==> src/rtl/cfg_sequencer.sv <==
// cfg_sequencer: shadowed parameter set streamed atomically to config regs; CFG_SEQ_CHECKSUM_EN adds an XOR checksum at idx 6
module cfg_sequencer #(
  parameter int NUM_REGS = 6,
  parameter int TIMEOUT  = 255
) (
  input  logic        clk,
  input  logic        rst,
  input  logic        host_valid,
  output logic        host_ready,
  input  logic [2:0]  host_idx,
  input  logic [15:0] host_data,
  input  logic        commit,
  input  logic        abort,
  input  logic        emergency,
  output logic        cfg_we,
  output logic [3:0]  cfg_addr,
  output logic [15:0] wght_data,
  output logic        busy,
  output logic        done,
  output logic [1:0]  err
);
  typedef enum logic [2:0] {IDLE, CHECK, WAIT_SAFE, WRITE, DONE, ERR} state_t;
  localparam logic [2:0] LAST    = 3'(NUM_REGS - 1);
  localparam logic [7:0] TO_LAST = 8'(TIMEOUT - 1);
  state_t      state;
  logic [15:0] shadow [NUM_REGS];
  logic [7:0]  cnt;
  logic        wr, th_ok, sum_ok;
  assign wr    = host_valid && state == IDLE;
  assign th_ok = shadow[4][7:0] < shadow[5][7:0];
`ifdef CFG_SEQ_CHECKSUM_EN
  logic [15:0] csum, sum;
  always_comb begin
    sum = '0;
    for (int i = 0; i < NUM_REGS; i++) sum = sum ^ shadow[i];
  end
  assign sum_ok = sum == csum;
`else
  assign sum_ok = 1'b1;
`endif
  always_ff @(posedge clk or posedge rst) begin
    if (rst) begin
      state <= IDLE;
      cnt   <= '0;
      err   <= 2'b00;
      for (int i = 0; i < NUM_REGS; i++) shadow[i] <= '0;
`ifdef CFG_SEQ_CHECKSUM_EN
      csum  <= '0;
`endif
    end else begin
      if (wr && host_idx <= LAST) shadow[host_idx] <= host_data;
`ifdef CFG_SEQ_CHECKSUM_EN
      if (wr && host_idx == 3'd6) csum <= host_data;
`endif
      case (state)
        IDLE: if (commit) begin
          state <= CHECK;
          err   <= 2'b00;
        end
        CHECK: if (!sum_ok) begin
          state <= ERR;
          err   <= 2'b11;
        end else if (!th_ok) begin
          state <= ERR;
          err   <= 2'b01;
        end else begin
          state <= WAIT_SAFE;
          cnt   <= '0;
        end
        // abort outranks both the safe exit and the timeout
        WAIT_SAFE: if (abort) state <= IDLE;
        else if (!emergency) begin
          state <= WRITE;
          cnt   <= '0;
        end else if (cnt == TO_LAST) begin
          state <= ERR;
          err   <= 2'b10;
        end else cnt <= cnt + 8'd1;
        WRITE: if (cnt[2:0] == LAST) state <= DONE;
        else cnt <= cnt + 8'd1;
        default: state <= IDLE;
      endcase
    end
  end
  assign host_ready = state == IDLE;
  assign busy       = state != IDLE;
  assign done       = state == DONE;
  assign cfg_we     = state == WRITE;
  assign cfg_addr   = cfg_we ? cnt[3:0] : 4'd0;
  assign wght_data  = cfg_we ? shadow[cnt[2:0]] : 16'd0;
endmodule

==> config.mk <==
export PLATFORM = asap7
export DESIGN_NAME = cfg_sequencer
export DESIGN_NICKNAME = d
export VERILOG_FILES = /design/src/rtl/cfg_sequencer.sv
export SDC_FILE = /design/constraint.sdc
export NUM_CORES = 1
export LEC_CHECK = 0
export BUFFER_PORTS_ARGS = -buffer_cell BUFx3_ASAP7_75t_R
export CAP_MARGIN = 0
export CORE_MARGIN = 3
export CORE_UTILIZATION = 40
export CORNER = WC
export CTS_CLUSTER_DIAMETER = 5
export DETAILED_ROUTE_END_ITERATION = 8
export SLEW_MARGIN = 10
export SYNTH_ARGS = -nofsm -noshare
export SYNTH_HDL_FRONTEND = slang
export SYNTH_SLANG_ARGS = --single-unit
==> constraint.sdc <==
# times in ps, capacitances in fF
create_clock -name clk -period 610 [get_ports clk]
set_clock_uncertainty 5 [all_clocks]
set_input_delay 91.5 -clock clk [delete_from_list [all_inputs] [get_ports clk]]
set_output_delay 91.5 -clock clk [all_outputs]
set_load 10 [all_outputs]
After elaboration in Yosys (flattened, before gate mapping) --
Index checks and enable logic that the tools add are counted.
Cells by class: $add $sub $neg 1, $lt $le $gt $ge 5, equality and inequality tests 16, muxes and demuxes 27, bitwise logic cells 2, reduce and logical (&&, ||, !) cells 10
Operators by type and width (count):
- $bwmux W96 | 1
- $mux W16 | 4
- $bmux W16 S3 | 1
- $demux W16 S3 | 1
- $mux W8 | 5
- $pmux W8 S3 | 1
- $mux W3 | 6
- $ne A2 B2 Y1 const B | 6
- $pmux W3 S4 | 1
- $mux W2 | 5
- $reduce_bool A3 Y1 | 3
- $add A8 B1 Y8 const B | 1
- $eq A8 B8 Y1 const B | 1
- $ge A4 B4 Y1 const B | 2
- $lt A8 B8 Y1 | 1
- $not A3 Y4 | 2
- $eq A3 B2 Y1 const B | 2
- $eq A3 B3 Y1 const B | 2
- $pmux W2 S3 | 1
- $reduce_and A6 Y1 | 1
- $reduce_and A5 Y1 | 1
- $lt A4 B1 Y1 const B | 1
- $mux W4 | 1
- $ne A2 B1 Y1 const B | 2
- other kinds (7) | 9
Word-level totals: bits in registers 109, bits of input ports 25, output and inout port bits 26, logic and storage cells 70

Depth between registers and ports, before layout --
depth after elaboration 6, mapped depth 9

Least setup slack after synthesis --
OpenSTA, ideal clock, no wires.
path kind reg2out, from register state[2], to output port wght_data[10], arrival 398.0 ps, required time 513.5 ps, slack 115.5 ps, stages on the path, launching flop included 6, path through DFFASRHQNx1 INVx1 OR3x1 INVx1 BUFx2 OA21x2
On the way: longest elaborated chain between the ends 2
RTL lines:
- start: declaration | line 25 | state_t state;
- start signal: assignment | line 43 | state <= IDLE;
- start signal: assignment | line 57 | state <= CHECK;
- start signal: assignment | line 61 | state <= ERR;
- $eq A3 B2 Y1 | line 88 | assign cfg_we = state == WRITE;
- named net cfg_we | line 15 | output logic cfg_we,
- $mux W16 | line 90 | assign wght_data = cfg_we ? shadow[cnt[2:0]] : 16'd0;
- end: declaration | line 17 | output logic [15:0] wght_data,
The timed path passes the listed nets, and every way through them passes these cells.

Final worst setup path --
from register cnt[1], to output port wght_data[15]
On the way: longest elaborated chain between the ends 5
RTL lines:
- start: declaration | line 27 | logic [7:0] cnt;
- start signal: assignment | line 78 | end else cnt <= cnt + 8'd1;
- start signal: assignment | line 80 | else cnt <= cnt + 8'd1;
- $not A3 Y4 (not written as such) | line 90
- $bmux W16 S3 | line 90
- $mux W16 (not written as such) (2 in a row) | line 90
- $mux W16 | line 90
No other way between the ends. The select of a mux whose other input is x is not followed.

==> reports/metrics.cfg <==
[synth]
synth_comb_area_leader=compound AO/OA/AOI/OAI gates
yosysWarnings=1
yosysSeqAreaShare_pct=45.71
synth_compound_area_share_pct=25.31
synthFlopType=DFFASRHQNx1
synth-seq-cells=109
synthCells=638
synth-async-reset-ratio_pct=100.0
syn_area_sq_um=90.40
synth_area_per_cell_sq_um=0.1417
synthAdderAreaFrac_pct=0.1452
synth.distinct_cells=37
yosys.area_share.xor_xnor_pct=1.081
synth_simple_gate_area_share_pct=19.95

[clocking]
cts_tree=done
cts-root-buf=BUFx4
htreeDepth=3
clk_pin_slew_worst_paths_ps=56
cts_buffers=9
clock_latency_ps=101
cts_sinks=109
clk_path_buf_depth=2

[power]
comb_power_share_pct=51.1
total_power_mw=0.9276
p_seq_share_pct=39.2
ir_drop_mv=2.573
p_sw_share_pct=38.01
p_int_mw=0.5740
power_density_nw_per_um2=8992
leakagePower_nw=1047
power_switching_mw=0.3525
p_clk_share_pct=9.7

[detailed_routing]
first_pass_iters=4
drt_wl_total_um=1981
wl_m2_um=830
drt-initial-drc-count=171
route.detailed.drc=0
wl_m3_um=933
wl_per_cell_um=2.204
vias_per_cell=6.892
dr_wl_m4_um=164
antenna_left=0
vias=6196

[grt]
grt_overflow=0
grt_pass1_wl_um=3088
grt_max_degree=73
grt.total_usage_pct=5.431
grt_pass1_vias=5570

[final_layout]
finalInstanceArea_sq_um=103.2
nNetsFinal=811
n_antenna_cell=0
fill_cells=1145
layout-drive-gt1-share_pct=38.43
syn_to_final_growth_pct=14.11

[floorplan]
core_area_sq_um=218.1
num_rows=54
dieArea_sq_um=442.3
initial_utilization_pct=41.45
io_pins=51
dieWidth_um=21.03
die_y_um=21.03

[worst_setup_path]
reg2reg_depth=7
r2r_start=state[2]
crit_required_ps=514
critPathCaptureType=output pin
r2r_slack_ps=85
start_kind=flop
crit_arrival_ps=494
crit_start=cnt[1]
setup.worst_path.end=wght_data[15]
cp_max_fo=40
criticalPathCategory=flop to output pin
timing.rr.end=shadow[80]

[sta]
rsz0062_at_grt=true
fin_ws_ps=19.41
setup_viol=0
tightest_slew_ps=242.2
final_max_slew_viol_count=0
timing.fmax_mhz=1693
relSlewSlack_pct=24.30
hold_viol=0
finalCriticalPeriod_ps=590.6
tns_ps=0
period_share_pct=96.82

[hold_path]
hp-class=input port to flop

[placed_design]
place_congestion=0.5483
port-buffer-count=50
dpl_cell_area_sq_um=100.3
post-place-ws_ps=104.1
dp.final_hpwl_um=1357

[flow_run]
drv_cap=0

[run_status]
status=finished clean

[flip-flops by register name (all words and copies together), names as in the netlist]
register / flops
err: 2
cnt: 8
state: 3
shadow: 96
[cells in the mapped netlist, types with 2 or more instances]
cell type	instances	share of area, %
NAND2x1	153	15
OA21x2	132	15
DFFASRHQNx1	109	46
INVx1	67	3.2
OA211x2	51	6.6
BUFx2	28	2.3
OR3x1	10	0.97
BUFx6f	9	1.5
AND2x2	8	0.77
NOR2x1	8	0.77
BUFx3	7	0.68
OAI21x1	7	0.90
OR3x2	6	0.68
OR4x1	5	0.56
XNOR2x2	4	0.71
AND3x1	3	0.29
AO21x1	3	0.29
AO221x1	3	0.48
AO22x1	3	0.44
AOI22x1	2	0.32
OA222x2	2	0.39
OAI22x1	2	0.32
OR2x2	2	0.19
[critical path, cell delays in order, from the launching register on]
cell and delay, ps:
DFFASRHQNx1 122, BUFx10 67, NAND2x1 19, OA211x2 54
OA21x2 37, OA21x2 44, BUFx6f 38
[what timing repair did]
action	in CTS	in global routing
resized for setup	3	24
hold buffers	0	1
endpoints found under the hold margin	0	3
setup buffers	2	4
endpoints found under the setup margin	19	19
[cell families after synthesis]
kind of cell    count (synthesis)
compound gates                209
simple gates                  200
buf+inv                       112
flops                         109
xor+xnor                        6
fa+ha+maj                       1
other cells                     1
[layer usage]
metal	global-route usage [%]	part of all wire (%)
M2	13.20	42
M3	10.29	47
M4	1.751	8.3
M5	1.203	2.7
M6	0	0
M7	0	0
[cell usage in the layout (no fill, tap or decap), drive strengths merged, types with 5 or more instances in the layout]
cell	instances
NAND2	153
OA21	132
DFFASRHQN	109
TIEHI	109
BUF	83
INV	74
OA211	51
OR3	16
AND2	9
NOR2	8
OAI21	7
OR4	5
[how the worst min path moves through the flow]
stage | startpoint | to | depth (start not counted)
final | host_data[11] | shadow[91] | 2
after detailed placement | cnt[7] | cnt[7] | 1
after CTS | rst | shadow[9] | 2
after floorplan | cnt[7] | cnt[7] | 1
after global placement | cnt[7] | cnt[7] | 1
after global routing | host_data[13] | shadow[77] | 2
[layout make-up]
type,instances,area [sq um],area share [%]
clock buffers,9,0.9185,0.8905
clock inverters,7,0.8165,0.7915
inverters,67,3.003,2.912
multi-input cells,416,42.02,40.74
flip-flops and latches,109,41.32,40.06
well taps,108,3.149,3.053
tie cells,109,4.768,4.622
repair buffers,74,7.159,6.940
[metrics by stage]
stage / hold slack [ps] / util, % / std cells
after global routing: 3.099 / 47.30 / 899
final: 13.88 / 47.30 / 899
after global placement: 88.14 / 45.98 / 876
after detailed placement: 87.18 / 45.98 / 876
after CTS: 2.341 / 46.87 / 894
after floorplan: 83.33 / - / 746
[power by group through the flow]
stage / combinational, mW / clock [mW] / sequential [mW]
6_report: 0.474 / 0.0899 / 0.363
4_1_cts: 0.468 / 0.0922 / 0.364
3_5_place_dp: 0.464 / 0 / 0.370
2_1_floorplan: 0.421 / 0 / 0.362
5_1_grt: 0.498 / 0.0969 / 0.369
3_3_place_gp: 0.460 / 0 / 0.369
Note: power is estimated with default switching activity, not from simulation.
